===== src/rtl/can_bit_destuff.sv =====
// CAN 2.0A/B receive bit destuffer and frame-field tracker.
// Feeds destuffed bits to the CRC LFSR and the CRC compare stage.
module can_bit_destuff #(
    parameter int IDLE_BITS = 11
) (
    input  logic       clk,
    input  logic       rst_n,
    input  logic       bit_in,
    input  logic       bit_strobe,
    output logic       dout,
    output logic       crc_en,
    output logic       crc_field_en,
    output logic       ide,
    output logic       rtr,
    output logic [3:0] dlc,
    output logic       busy,
    output logic       frame_done,
    output logic       stuff_err
);
    localparam int IW = $clog2(IDLE_BITS + 1);
    localparam logic [IW-1:0] IDLE_LAST = IW'(IDLE_BITS - 1);

    typedef enum logic [2:0] {
        INTEG, IDLE, HDR, DATA, CRC, TAIL
    } state_t;

    state_t        state_q, state_d;
    logic [IW-1:0] idle_q, idle_d;
    logic [2:0]    run_cnt_q, run_cnt_d;
    logic          run_val_q, run_val_d;
    logic [5:0]    fcnt_q, fcnt_d;
    logic [5:0]    last_q, last_d;
    logic          b11_q, b11_d;
    logic [2:0]    sdlc_q, sdlc_d;
    logic          dout_d, crc_en_d, crc_field_en_d;
    logic          ide_d, rtr_d, busy_d;
    logic [3:0]    dlc_d;
    logic          frame_done_d, stuff_err_d;
    logic [2:0]    run_inc;
    logic [3:0]    dlc_n;
    logic [6:0]    nbits;
    logic [5:0]    dlc_first, dlc_last;

    // State and output registers; every output is registered
    always_ff @(posedge clk or negedge rst_n) begin
        if (!rst_n) begin
            state_q      <= INTEG;
            idle_q       <= '0;
            run_cnt_q    <= '0;
            run_val_q    <= 1'b0;
            fcnt_q       <= '0;
            last_q       <= '0;
            b11_q        <= 1'b0;
            sdlc_q       <= '0;
            dout         <= 1'b0;
            crc_en       <= 1'b0;
            crc_field_en <= 1'b0;
            ide          <= 1'b0;
            rtr          <= 1'b0;
            dlc          <= '0;
            busy         <= 1'b0;
            frame_done   <= 1'b0;
            stuff_err    <= 1'b0;
        end else begin
            state_q      <= state_d;
            idle_q       <= idle_d;
            run_cnt_q    <= run_cnt_d;
            run_val_q    <= run_val_d;
            fcnt_q       <= fcnt_d;
            last_q       <= last_d;
            b11_q        <= b11_d;
            sdlc_q       <= sdlc_d;
            dout         <= dout_d;
            crc_en       <= crc_en_d;
            crc_field_en <= crc_field_en_d;
            ide          <= ide_d;
            rtr          <= rtr_d;
            dlc          <= dlc_d;
            busy         <= busy_d;
            frame_done   <= frame_done_d;
            stuff_err    <= stuff_err_d;
        end
    end

    // Next state: integration, SOF, stuff rule and field walk
    always_comb begin
        state_d        = state_q;
        idle_d         = idle_q;
        run_cnt_d      = run_cnt_q;
        run_val_d      = run_val_q;
        fcnt_d         = fcnt_q;
        last_d         = last_q;
        b11_d          = b11_q;
        sdlc_d         = sdlc_q;
        dout_d         = dout;
        crc_en_d       = 1'b0;
        crc_field_en_d = 1'b0;
        ide_d          = ide;
        rtr_d          = rtr;
        dlc_d          = dlc;
        busy_d         = busy;
        frame_done_d   = 1'b0;
        stuff_err_d    = 1'b0;
        run_inc        = (bit_in == run_val_q) ?
                         run_cnt_q + 3'd1 : 3'd1;
        dlc_n          = {sdlc_q, bit_in};
        nbits          = dlc_n[3] ? 7'd64 :
                         {1'b0, dlc_n[2:0], 3'b000};
        dlc_first      = ide ? 6'd34 : 6'd14;
        dlc_last       = ide ? 6'd37 : 6'd17;
        if (bit_strobe) begin
            unique case (state_q)
                INTEG: begin
                    if (!bit_in) begin
                        idle_d = '0;
                    end else if (idle_q == IDLE_LAST) begin
                        state_d = IDLE;
                    end else begin
                        idle_d = idle_q + 1'b1;
                    end
                end
                IDLE: begin
                    if (!bit_in) begin
                        dout_d    = 1'b0;
                        crc_en_d  = 1'b1;
                        run_cnt_d = 3'd1;
                        run_val_d = 1'b0;
                        busy_d    = 1'b1;
                        fcnt_d    = '0;
                        state_d   = HDR;
                    end
                end
                default: begin
                    if (run_cnt_q == 3'd5) begin
                        if (bit_in == run_val_q) begin
                            stuff_err_d = 1'b1;
                            busy_d      = 1'b0;
                            state_d     = INTEG;
                            idle_d      = bit_in ? IW'(1) : '0;
                        end else begin
                            run_val_d = bit_in;
                            run_cnt_d = 3'd1;
                            if (state_q == TAIL) begin
                                frame_done_d = 1'b1;
                                busy_d       = 1'b0;
                                state_d      = INTEG;
                                idle_d       = '0;
                            end
                        end
                    end else begin
                        run_val_d = bit_in;
                        run_cnt_d = run_inc;
                        dout_d    = bit_in;
                        fcnt_d    = fcnt_q + 6'd1;
                        if (state_q == HDR) begin
                            crc_en_d = 1'b1;
                            if (fcnt_q == 6'd11)
                                b11_d = bit_in;
                            if (fcnt_q == 6'd12) begin
                                ide_d = bit_in;
                                if (!bit_in)
                                    rtr_d = b11_q;
                            end
                            if (ide && fcnt_q == 6'd31)
                                rtr_d = bit_in;
                            if (fcnt_q >= dlc_first &&
                                fcnt_q != dlc_last)
                                sdlc_d = {sdlc_q[1:0], bit_in};
                            if (fcnt_q == dlc_last) begin
                                dlc_d  = dlc_n;
                                fcnt_d = '0;
                                last_d = 6'(nbits - 7'd1);
                                if (rtr || dlc_n == 4'd0)
                                    state_d = CRC;
                                else
                                    state_d = DATA;
                            end
                        end else if (state_q == DATA) begin
                            crc_en_d = 1'b1;
                            if (fcnt_q == last_q) begin
                                fcnt_d  = '0;
                                state_d = CRC;
                            end
                        end else if (state_q == CRC) begin
                            crc_field_en_d = 1'b1;
                            if (fcnt_q == 6'd14) begin
                                if (run_inc == 3'd5) begin
                                    state_d = TAIL;
                                end else begin
                                    frame_done_d = 1'b1;
                                    busy_d       = 1'b0;
                                    state_d      = INTEG;
                                    idle_d       = '0;
                                end
                            end
                        end
                    end
                end
            endcase
        end
    end
endmodule

===== config.mk =====
export PLATFORM = ihp-sg13g2
export DESIGN_NAME = can_bit_destuff
export DESIGN_NICKNAME = d
export VERILOG_FILES = /design/src/rtl/can_bit_destuff.sv
export SDC_FILE = /design/constraint.sdc
export NUM_CORES = 1
export LEC_CHECK = 0
export ABC_CLOCK_PERIOD_IN_PS = 3000
export BUFFER_PORTS_ARGS = -buffer_cell sg13g2_buf_2
export CAP_MARGIN = 20
export CORE_ASPECT_RATIO = 0.9
export CORE_UTILIZATION = 55
export DETAILED_ROUTE_END_ITERATION = 8
export GPL_TIMING_DRIVEN = 0
export PLACE_DENSITY = 0.84
export RECOVER_POWER = 50
export REMOVE_ABC_BUFFERS = 1
export SYNTH_ARGS = -nofsm -noshare
export SYNTH_HDL_FRONTEND = slang
export SYNTH_SLANG_ARGS = --single-unit

===== constraint.sdc =====
create_clock -name clk -period 3 [get_ports clk]
set_input_delay 0 -clock clk [delete_from_list [all_inputs] [get_ports clk]]
set_output_delay 0 -clock clk [all_outputs]
set_load 0.02 [all_outputs]

# Word-level counts from Yosys, hierarchy flattened
# Index checks and enable logic that the tools add are counted.
# totals
input_bits	4
regBits	39
elab_cells	170
# classes
reduce_logical	23
n_mux	87
addsub	4
bitwise	4
n_eq_ne	34
order_cmp	1
# ops
cell	n
3-bit 2-to-1 mux	18
6-bit 2-to-1 mux	9
1-bit 2-to-1 mux	42
4-bit 2-to-1 mux	10
9-bit AND reduction	3
3-bit by 2-bit != test with 1-bit output, second input constant	7
5-bit AND reduction	4
6-bit by 4-bit == test with 1-bit output, second input constant	3
3-bit == test, second input constant	4
6-bit == test	2
3-bit one-hot mux with 2 select lines	2
6-bit one-hot mux with 2 select lines	1
3-bit nonzero test	4
6-bit nonzero test	2
4-bit by 1-bit != test with 1-bit output, second input constant	2
1-bit one-hot mux with 2 select lines	4
4-bit one-hot mux with 2 select lines	1
4-bit AND reduction	2
6-bit by 1-bit adder with 6-bit output, second input constant	1
3-bit by 2-bit == test with 1-bit output, second input constant	2
6-bit by 5-bit == test with 1-bit output, second input constant	1
6-bit >= comparator	1
2-bit != test, second input constant	3
6-bit by 3-bit != test with 1-bit output, second input constant	1
other kinds (19)	24

# Logic depth before layout (Yosys ltp)
# Gate-level depths: netlist of the first run.
# logic_depth
word_depth	11
mapped_depth	9
ltp_nobuf	7

# Worst setup path after synthesis of the first run
# Ideal clock, no wire load.
# synth_timing
path_type	register to register
from	register fcnt_q[0]
to	register state_q[1]
period_less_slack_ps	1369
stages_incl_launch_ff	9
setup_slack_ps	1631
setup_ps	119
t_arrival_ps	1250
cell_sequence	dfrbpq_1 > buf_16 > or4_1 > a221oi_1 > nand4_1 > and2_1 > or3_1 > nand2b_2 > a21o_1
# synth_between
elab_chain_len	3
word_cells_on_any_way	7
cone_classes	eq/ne (5); reduce/logical (2)
# synth_rtl
element	line	text
from (decl)	31	logic [5:0] fcnt_q, fcnt_d;
from (signal assigned)	69	fcnt_q <= fcnt_d;
6-bit == test (tied with other cells)	180	if (fcnt_q == last_q) begin
6-bit by 3-bit != test with 1-bit output (no line) (tied with other cells)	n/a	
9-bit AND reduction (no line) (*)	n/a	
to (signal assigned)	65	state_q <= state_d;
to (decl)	27	state_t state_q, state_d;
# Mark *: on every way between the ends. The rest lies on a longest branch, timed or not.
# A chain may end at the register's enable or synchronous reset.

# Final worst setup path of the first run
# layout_timing
from	register run_cnt_q[0]
to	register idle_q[0]
# layout_between
elab_chain_len	5
word_cells_on_any_way	13
cone_classes	add/sub (1); eq/ne (6); mux (3); reduce/logical (3)
# layout_rtl
element	line	text
from (decl)	29	logic [2:0] run_cnt_q, run_cnt_d;
from (signal assigned)	67	run_cnt_q <= run_cnt_d;
3-bit by 1-bit adder with 3-bit output	105	run_cnt_q + 3'd1 : 3'd1;
3-bit 2-to-1 mux	104	run_inc = (bit_in == run_val_q) ?
3-bit == test	187	if (run_inc == 3'd5) begin
3-bit by 2-bit != test with 1-bit output (no line)	n/a	
9-bit AND reduction (no line)	n/a	
to (signal assigned)	66	idle_q <= idle_d;
to (decl)	28	logic [IW-1:0] idle_q, idle_d;
# Several ways; a longest one is shown, not always the timed one.

==> results of run 1 <==
worst min-delay path, stage by stage:
cell and delay (ns):
buf_2 0.07, nand3_1 0.04, or3_1 0.14, o21ai_1 0.07
synthesized netlist by cell type:
library cell	count
nor2b_1	7
a22oi_1	2
a21oi_1	15
nand3b_1	3
xor2_1	3
nand2_1	26
mux2_1	13
nor2_1	29
or4_1	2
or3_1	1
a21oi_2	1
nand2b_2	1
buf_8	6
a221oi_1	2
nand4_1	11
buf_16	1
inv_1	9
nand2b_1	10
buf_2	1
or2_1	5
dfrbpq_1	37
xnor2_1	4
o21ai_1	29
nor4_2	2
buf_1	4
a21o_1	4
and2_1	6
nand3_1	8
buf_4	1
nand2_2	1
nor2b_2	1
nor2_2	1
nor3_1	7
and3_1	5
cell families (layout without fill, tap and decap cells):
family	count (synthesis)	in the layout	share of synthesized area
simple gates	126	126	0.279
buf+inv	22	59	0.0704
mux	13	13	0.0575
flops	37	37	0.442
compound gates	53	53	0.126
xor+xnor	7	7	0.0248
area by class of cell:
class,instances,share of cell area
clock buffers,9,0.0304
clock inverters,3,0.00380
inverters,9,0.0114
repair buffers,38,0.0680
multi-input cells,199,0.465
flip-flops and latches,37,0.422
state kept, by name, summed over array words and instances (netlist names):
signal and count:
stuff_err 1, run_cnt_q 3, ide 1, dout 1, crc_field_en 1, idle_q 4
fcnt_q 6, run_val_q 1, sdlc_q 3, dlc 4, frame_done 1, state_q 3
last_q 4, rtr 1, busy 1, b11_q 1, crc_en 1
worst paths after layout:
kind                         startpoint   endpoint  slack, ns  cells past startpoint
max in group asynchronous         rst_n     crc_en       2.60                      3
min reg2reg                        busy       busy       0.28                      2
min                          bit_strobe       busy       0.13                      4
max                        run_cnt_q[0]  idle_q[0]       1.36                      8
min in group asynchronous         rst_n  last_q[4]       0.27                      3
max reg2reg                run_cnt_q[0]  idle_q[0]       1.36                      8
metrics by stage:
stage	util	setup WS, ns
final	0.597	1.36
after global routing	0.597	1.22
after CTS	0.598	1.40
after detailed placement	0.578	1.36
after global placement	0.555	1.37
after floorplan	-	1.64
routing by layer:
layer	vias to the layer above	GRT usage	routed length [um]
Metal1	993	-	-
Metal2	879	0.177	3410
Metal3	93	0.104	2990
Metal4	0	0.00159	385
Metal5	-	0	0
power groups by stage:
stage,logic (W),clock network (W),registers (W)
floorplan,0.000380,0,0.000963
global placement,0.000481,0,0.000979
detailed placement,0.000583,0,0.000931
CTS,0.000588,0.000227,0.000923
global route,0.000666,0.000248,0.000936
finish,0.000595,0.000222,0.000923
==> metrics, run 1 <==
status finished clean; routed vias/inst 6.66; max-fanout violation count 0; final hold vios 0; WL/cell 23.0 um; Initial Util 0.569; DR vias 1,965; postcts setup bufs 0; chip width 126 um; Finished Layout Cells 295; Psw 0.000543 W; CP arrival 1.74 ns; post_cts resized 0; Total Die Area 14,700 sq um; Tot GR Track Use 0.0685; Slew headroom 0.875; Post-DRT Antenna Nets 0; Post-DP HPWL 5110 um; Tmin final 1.64 ns; max-slew violations 0; clk_skew 0.00965 ns; final worst path period share 0.546; VDD IR max 6.47 mV; switching share of power 0.312; Syn Inst Count 258; initial antenna violation count 0; total clock sinks 37; Max Clock Freq 0.610 GHz; dpl cells 283; post-synth cell types 34; First DRT Iteration DRCs 107; Crit Path Class flip-flop to flip-flop; CP Capture Type flip-flop; GPL Wtd Cong 0.447; Antenna diodes 0; area leader, netlist dfrbpq_1; CTS root buf buf_4; final WL 6780 um; largest net degree at the start of global routing 9; Worst setup SP type flip-flop; worst-path cell chain nand3b_1, buf_1, nor2_1, nor2_1, a221oi_1, and3_1, mux2_1, nand2b_1; clock slew at reported path FFs 0.04 ns; Tot Pwr 0.00174 W; critical path's most frequent cell nor2_1; most common cell after layout, fill and taps aside dfrbpq_1; Yosys reg bits 37; Yosys Warn Count 1; IO buf count 15; clk buf depth 2; RSZ-0062 raised after global routing false; Num CTS Buffers 9; Core Box Area 7200 sq um; setup_tns 0 ns; Nets 298; CP max-delay cell dfrbpq_1; drc violations 0; first-pass GRT wire length 11,700 um; TritonRoute pass-1 iters 4; delay-heaviest family, CP simple AND/OR/NAND/NOR gates; Int Power 0.00120 W; Max Cap Viol 0; share of cells above drive strength 1 0.0847; H-tree level count 3; Power Density 405 nW/um^2; CP Max Fanout 8; filler instances 401; Worst-Margin Slew 0.313 ns; Reg power frac 0.530; Area Overhead vs Synth 4.87%; most frequent cells in the layout dfrbpq_1, nor2_1, o21ai_1, buf_1, nand2_1; row count 21; crit path buf inv count 1; top post-synthesis cells by area dfrbpq_1, o21ai_1, mux2_1, nor2_1, nand2_1; Skew-Pair Late Insertion Delay 0.22 ns; final setup violation count 0; Synth top area share 0.442; vias in the first global route 2,026; TritonCTS clock tree built; sequential area share after synthesis 0.442; hold_ws 0.132 ns; power share of the clock group 0.128; Finished Cell Area 4300 sq um; sequential cell area 1810 sq um; Worst path max stage delay 0.26 ns; Leakage 197 nW; TAP cells 0; Comb pwr share 0.342; Mapped Avg Cell Area 15.9 sq um; placed cell area 4160 sq um; GRT overflow 0; Multi-input gate area 2000 sq um; Mapped Area 4100 sq um; I/O Pins 16; hold_buf cts 0; DIE HEIGHT 117 um; required time of the critical path 3.10 ns; min-delay worst type input pin to flip-flop
(Power assumes the default switching activity.)
==> run 2: changes to the inputs <==
--- a/config.mk
+++ b/config.mk
@@ -5,14 +5,15 @@
 export SDC_FILE = /design/constraint.sdc
 export NUM_CORES = 1
 export LEC_CHECK = 0
-export ABC_CLOCK_PERIOD_IN_PS = 3000
+export ABC_AREA = 1
+export ABC_CLOCK_PERIOD_IN_PS = 1390
 export BUFFER_PORTS_ARGS = -buffer_cell sg13g2_buf_2
 export CAP_MARGIN = 20
 export CORE_ASPECT_RATIO = 0.9
-export CORE_UTILIZATION = 55
+export CORE_UTILIZATION = 54
 export DETAILED_ROUTE_END_ITERATION = 8
 export GPL_TIMING_DRIVEN = 0
-export PLACE_DENSITY = 0.84
+export PLACE_DENSITY = 0.86
 export RECOVER_POWER = 50
 export REMOVE_ABC_BUFFERS = 1
 export SYNTH_ARGS = -nofsm -noshare
==> constraint.sdc (replaced) <==
create_clock -name clk -period 1.39 [get_ports clk]
set_input_delay 0 -clock clk [delete_from_list [all_inputs] [get_ports clk]]
set_output_delay 0 -clock clk [all_outputs]
set_load 0.02 [all_outputs]
==> metrics, run 2 <==
Max Used Layer Metal5 (was Metal4); Power Density 829 nW/um^2 (was 405 nW/um^2); First DRT Iteration DRCs 142 (was 107); Yosys reg bits 37 (unchanged); VDD IR max 6.54 mV (was 6.47 mV); Mapped Avg Cell Area 13.4 sq um (was 15.9 sq um); sequential area share after synthesis 0.467 (was 0.442); Leakage 172 nW (was 197 nW); Skew-Pair Late Insertion Delay 0.22 ns (about the same); TAP cells 0 (unchanged); final hold vios 0 (unchanged); crit path from state_q[2] (was run_cnt_q[0]); Reg-to-Reg End last_q[4] (was idle_q[0]); Synth top cells by count nand2_1, dfrbpq_1, nor2_1 (was dfrbpq_1, nor2_1, o21ai_1); WL/cell 20.5 um (was 23.0 um); chip width 124 um (was 126 um); area leader, netlist dfrbpq_1 (unchanged); most frequent cell after synthesis nand2_1 (was dfrbpq_1); most common cell after layout, fill and taps aside nand2_1 (was dfrbpq_1); initial antenna violation count 0 (unchanged); CTS root buf buf_4 (unchanged); crit path to last_q[4] (was idle_q[0]); min-delay worst type input pin to flip-flop (unchanged); Post-DP HPWL 5240 um (was 5110 um); Mapped Area 3880 sq um (was 4100 sq um); Top reg by flops fcnt_q (unchanged); GRT overflow 0 (unchanged); placed cell area 4060 sq um (was 4160 sq um); Nets 330 (was 298); delay-heaviest family, CP simple AND/OR/NAND/NOR gates (unchanged); R2R setup slack 0.08 ns (was 1.36 ns); worst reg2reg path depth 10 (was 8); Critical Path Stages 10 (was 8); Metal3 wire len 3060 um (was 2990 um); post-synth cell types 23 (was 34); Metal2 WL 3390 um (was 3410 um); clock slew at reported path FFs 0.04 ns (about the same); Max Clock Freq 0.762 GHz (was 0.610 GHz); worst-path cell chain inv_1, nand2_2, nand2b_1, nor2_1, nand2_2, inv_1, nand2_1, buf_1, buf_4, o21ai_1 (was nand3b_1, buf_1, nor2_1, nor2_1, a221oi_1, and3_1, mux2_1, nand2b_1); GPL Wtd Cong 0.482 (was 0.447); most frequent cells in the layout nand2_1, dfrbpq_1, nor2_1 (was dfrbpq_1, nor2_1, o21ai_1, buf_1, nand2_1); CP max-delay cell dfrbpq_2 (was dfrbpq_1); I/O Pins 16 (unchanged); required time of the critical path 1.47 ns (was 3.10 ns); CP Capture Type flip-flop (unchanged); final setup violation count 0 (unchanged); hold_buf cts 0 (unchanged); Max Cap Viol 0 (unchanged); DIE HEIGHT 115 um (was 117 um); Syn Inst Count 290 (was 258); first-pass GRT wire length 11,200 um (was 11,700 um); CP arrival 1.40 ns (was 1.74 ns); setup_tns 0 ns (unchanged); Synth top area share 0.467 (was 0.442); largest net degree at the start of global routing 9 (unchanged); crit path buf inv count 4 (was 1); vias in the first global route 1,991 (was 2,026); CP Max Fanout 8 (unchanged); routed vias/inst 6.15 (was 6.66); Antenna diodes 0 (unchanged); Post-DRT Antenna Nets 0 (unchanged); final WL 6710 um (was 6780 um); total clock sinks 37 (unchanged); top post-synthesis cells by area dfrbpq_1, nand2_1, nor2_1, nand3_1, o21ai_1 (was dfrbpq_1, o21ai_1, mux2_1, nor2_1, nand2_1); Worst path max stage delay 0.22 ns (was 0.26 ns); Tmin final 1.31 ns (was 1.64 ns); Initial Util 0.579 (was 0.569); Crit Path Class flip-flop to flip-flop (unchanged); max-fanout violation count 0 (unchanged); max-slew violations 0 (unchanged); flip-flop count of the largest register after layout 6 (unchanged); DR vias 2,010 (was 1,965); Tot Pwr 0.00351 W (was 0.00174 W); Area Overhead vs Synth 8.87% (was 4.87%); Finished Cell Area 4230 sq um (was 4300 sq um); Worst-Margin Slew 0.235 ns (was 0.313 ns); clk buf depth 2 (unchanged); Worst setup SP type flip-flop (unchanged); final worst path period share 0.944 (was 0.546); Num CTS Buffers 9 (unchanged); Yosys Warn Count 1 (unchanged); Tot GR Track Use 0.0682 (was 0.0685); Routed Metal4 length 229 um (was 385 um); clk_skew 0.00354 ns (was 0.00965 ns); share of cells above drive strength 1 0.0765 (was 0.0847); TritonRoute pass-1 iters 4 (unchanged); Total Die Area 14,400 sq um (was 14,700 sq um); Primary FF master, synth dfrbpq_1 (unchanged); Slew headroom 0.906 (was 0.875); IO buf count 15 (unchanged); RSZ-0062 raised after global routing false (unchanged); status finished clean (unchanged); RR Startpoint state_q[2] (was run_cnt_q[0]); Core Box Area 6710 sq um (was 7200 sq um); TritonCTS clock tree built (unchanged); drc violations 0 (unchanged); row count 20 (was 21); H-tree level count 3 (unchanged)
==> run 2: cell count changes after synthesis, moves of 6 or more <==
cell / delta
nor3_1: +6
nand2b_1: -6
inv_1: +19
nand2_1: +54
mux2_1: -12
o21ai_1: -8
nand3_1: +17
buf_8: -6
==> run 2: timing repair <==
action                     4_1_cts  5_1_grt
cloned                           0        0
setup buffers                    1        2
hold endpoints to repair         0        0
pin swaps                        1        1
gates resized for setup          2        3
setup endpoints to repair        5       12
==> run 2: layout make-up <==
cell class,count,area [sq um]
Clock buffer,9,131
Clock inverter,3,16.3
Fill cell,364,2480
Inverter,31,181
Multi-Input combinational cell,220,1870
Sequential cell,37,1810
Timing Repair Buffer,27,212
==> run 2: tightest hold or removal path, stage by stage <==
cell,delay (ns)
buf_2,0.07
inv_1,0.09
nor3_1,0.08
==> run 2: kinds of logic (layout without fill, tap and decap cells) <==
kind of cell    after synthesis  after routing  synth area share
compound gates               39             39            0.0920
xor+xnor                      6              6            0.0224
mux                           1              1           0.00467
simple gates                174            174             0.362
flops                        37             37             0.467
buf+inv                      33             70            0.0528
==> run 2: layer usage <==
layer   global-route usage  up-vias
Metal1                   -     1051
Metal2               0.172      908
Metal3               0.106       49
Metal4             0.00161        2
Metal5             0.00124        -
==> run 2: worst min path at each step <==
stage	start	endpoint	cells after the start
2_1_floorplan	rst_n	b11_q	0
3_3_place_gp	stuff_err	stuff_err	1
3_5_place_dp	crc_en	crc_en	1
4_1_cts	bit_strobe	crc_field_en	3
5_1_grt	bit_strobe	crc_field_en	3
6_report	bit_strobe	crc_field_en	3
==> run 2: per-stage QoR <==
stage	hold slack, ns	std cells	worst slack [ns]	utilization
after floorplan	0.0970	288	0.225	-
after global placement	0.242	303	-0.0233	0.595
after detailed placement	0.243	312	-0.167	0.605
after CTS	0.0365	325	0.0314	0.629
after global routing	0.0510	327	0.00556	0.630
final	0.0540	327	0.0773	0.630
==> run 2: where the power goes <==
part	internal [W]	switching [W]	total, W
combinational	0.000356	0.000690	0.00105
clock	0.000243	0.000228	0.000471
sequential	0.00180	0.000189	0.00199
==> run 3: changes to the inputs <==
--- a/config.mk
+++ b/config.mk
@@ -9,8 +9,10 @@
 export ABC_CLOCK_PERIOD_IN_PS = 1390
 export BUFFER_PORTS_ARGS = -buffer_cell sg13g2_buf_2
 export CAP_MARGIN = 20
+export CELL_PAD_IN_SITES_DETAIL_PLACEMENT = 0
+export CELL_PAD_IN_SITES_GLOBAL_PLACEMENT = 1
 export CORE_ASPECT_RATIO = 0.9
-export CORE_UTILIZATION = 54
+export CORE_UTILIZATION = 42
 export DETAILED_ROUTE_END_ITERATION = 8
 export GPL_TIMING_DRIVEN = 0
 export PLACE_DENSITY = 0.86
==> metrics, run 3 (synthesis results as in run 2) <==
status finished clean (unchanged); worst reg2reg path depth 8 (was 10); Worst setup SP type flip-flop (unchanged); required time of the critical path 1.51 ns (was 1.47 ns); crit path from run_cnt_q[0] (was state_q[2]); hold_ws 0.0494 ns (was 0.0540 ns); chip width 136 um (was 124 um); Crit Path Class flip-flop to flip-flop (unchanged); R2R setup slack 0.11 ns (was 0.08 ns); final hold vios 0 (unchanged); initial antenna violation count 0 (unchanged); DR vias 1,950 (was 2,010); RSZ-0062 raised after global routing true (was false); Core Box Area 8760 sq um (was 6710 sq um); final setup violation count 0 (unchanged); CP max-delay cell dfrbpq_1 (was dfrbpq_2); Max Clock Freq 0.782 GHz (was 0.762 GHz); Slew headroom 0.899 (was 0.906); Worst Hold Launch bit_strobe (unchanged); CP Max Fanout 7 (was 8); Post-DRT Antenna Nets 0 (unchanged); Num CTS Buffers 9 (unchanged); flip-flop count of the largest register after layout 6 (unchanged); Worst-Margin Slew 0.253 ns (was 0.235 ns); Finished Cell Area 4270 sq um (was 4230 sq um); max-fanout violation count 0 (unchanged); placed cell area 4060 sq um (unchanged); Nets 332 (was 330); Post-DP HPWL 5390 um (was 5240 um); vias in the first global route 2,034 (was 1,991); largest net degree at the start of global routing 9 (unchanged); drc violations 0 (unchanged); RR Startpoint run_cnt_q[0] (was state_q[2]); clk buf depth 2 (unchanged); Leakage 290 nW (was 172 nW); row count 23 (was 20); WL/cell 21.4 um (was 20.5 um); TritonCTS clock tree built (unchanged); first-pass GRT wire length 11,800 um (was 11,200 um); GRT overflow 0 (unchanged); H-tree level count 3 (unchanged); CTS root buf buf_4 (unchanged); Worst path max stage delay 0.25 ns (was 0.22 ns); share of cells above drive strength 1 0.0912 (was 0.0765); Skew-Pair Late Insertion Delay 0.23 ns (was 0.22 ns); GPL Wtd Cong 0.455 (was 0.482); IO buf count 15 (unchanged); hold path cells 3 (unchanged); CP arrival 1.39 ns (was 1.40 ns); total clock sinks 37 (unchanged); Metal3 wire len 3280 um (was 3060 um); final worst path period share 0.919 (was 0.944); Tot Pwr 0.00356 W (was 0.00351 W); routed vias/inst 5.93 (was 6.15); CP Capture Type flip-flop (unchanged); First DRT Iteration DRCs 162 (was 142); clock slew at reported path FFs 0.04 ns (about the same); TritonRoute pass-1 iters 4 (unchanged); most frequent cells in the layout nand2_1, dfrbpq_1, inv_1 (was nand2_1, dfrbpq_1, nor2_1); Max Cap Viol 0 (unchanged); VDD IR max 5.73 mV (was 6.54 mV); Area Overhead vs Synth 10.0% (was 8.87%); Antenna diodes 0 (unchanged); worst hold endpoint frame_done (was crc_field_en); Routed Metal4 length 176 um (was 229 um); DIE HEIGHT 126 um (was 115 um); clk_skew 0.00470 ns (was 0.00354 ns); Power Density 832 nW/um^2 (was 829 nW/um^2); I/O Pins 16 (unchanged); Initial Util 0.443 (was 0.579); Top reg by flops fcnt_q (unchanged); Total Die Area 17,200 sq um (was 14,400 sq um); TAP cells 0 (unchanged); Metal2 WL 3580 um (was 3390 um); Tmin final 1.28 ns (was 1.31 ns); final WL 7040 um (was 6710 um); most common cell after layout, fill and taps aside nand2_1 (unchanged); filler instances 560 (was 364); max-slew violations 0 (unchanged); Reg-to-Reg End dout (was last_q[4]); Tot GR Track Use 0.0611 (was 0.0682); worst-path cell chain nand3_1, buf_4, inv_4, nor2_2, o21ai_1, buf_2, nor3_1, a21o_1 (was inv_1, nand2_2, nand2b_1, nor2_1, nand2_2, inv_1, nand2_1, buf_1, buf_4, o21ai_1); min-delay worst type input pin to flip-flop (unchanged)
[run 3: how the worst max path moves through the flow]
stage / slack, ns / end / cells after the start
global placement: -0.07 / dlc[1] / 8
detailed placement: -0.05 / dlc[1] / 8
CTS: 0.006 / dlc[1] / 9
finish: 0.11 / dout / 8
global route: -0.01 / state_q[2] / 9
floorplan: 0.22 / dlc[1] / 8
[run 3: layer usage]
layer	track usage	vias up	share of wire
Metal1	-	1059	-
Metal2	0.144	863	0.51
Metal3	0.104	28	0.47
Metal4	0	0	0.025
Metal5	0	-	0
[run 3: report_power, final]
part	total, W	switching [W]	internal (W)
sequential	0.00199	0.000193	0.00180
combinational	0.00108	0.000706	0.000371
clock	0.000489	0.000245	0.000243
total	0.00356	0.00114	0.00241
[run 3: worst max-delay path, delay by kind of cell (launching register included)]
| family | cells | cell delay (ns) |
|---|---|---|
| compound gates | 2 | 0.33 |
| flops | 1 | 0.25 |
| simple gates | 3 | 0.25 |
| buf+inv | 3 | 0.33 |
[run 3: layout make-up]
| class | instances | area [sq um] | share of cell area |
|---|---|---|---|
| sequential | 37 | 1810 | 0.424 |
| inverter | 31 | 181 | 0.0424 |
| clock inverter | 3 | 16.3 | 0.00382 |
| timing repair buffer | 29 | 234 | 0.0548 |
| multi-input combinational | 220 | 1900 | 0.444 |
| clock buffer | 9 | 131 | 0.0306 |
[run 3: what timing repair did]
| item | CTS | global route |
|---|---|---|
| hold buffers | 1 | 0 |
| gates resized for setup | 0 | 10 |
| hold endpoints to repair | 1 | 0 |
| cloned | 0 | 0 |
| endpoints found under the setup margin | 2 | 19 |
| setup buffers | 2 | 2 |
| pin swaps | 1 | 0 |
[run 3: stage by stage]
| step | TNS (ns) | worst slack, ns | cells | utilization |
|---|---|---|---|---|
| 2_1_floorplan | 0 | 0.225 | 288 | - |
| 3_3_place_gp | -0.216 | -0.0679 | 303 | 0.456 |
| 3_5_place_dp | -0.0480 | -0.0462 | 312 | 0.464 |
| 4_1_cts | 0 | 0.00565 | 327 | 0.485 |
| 5_1_grt | -0.0300 | -0.0116 | 329 | 0.488 |
| 6_report | 0 | 0.112 | 329 | 0.488 |
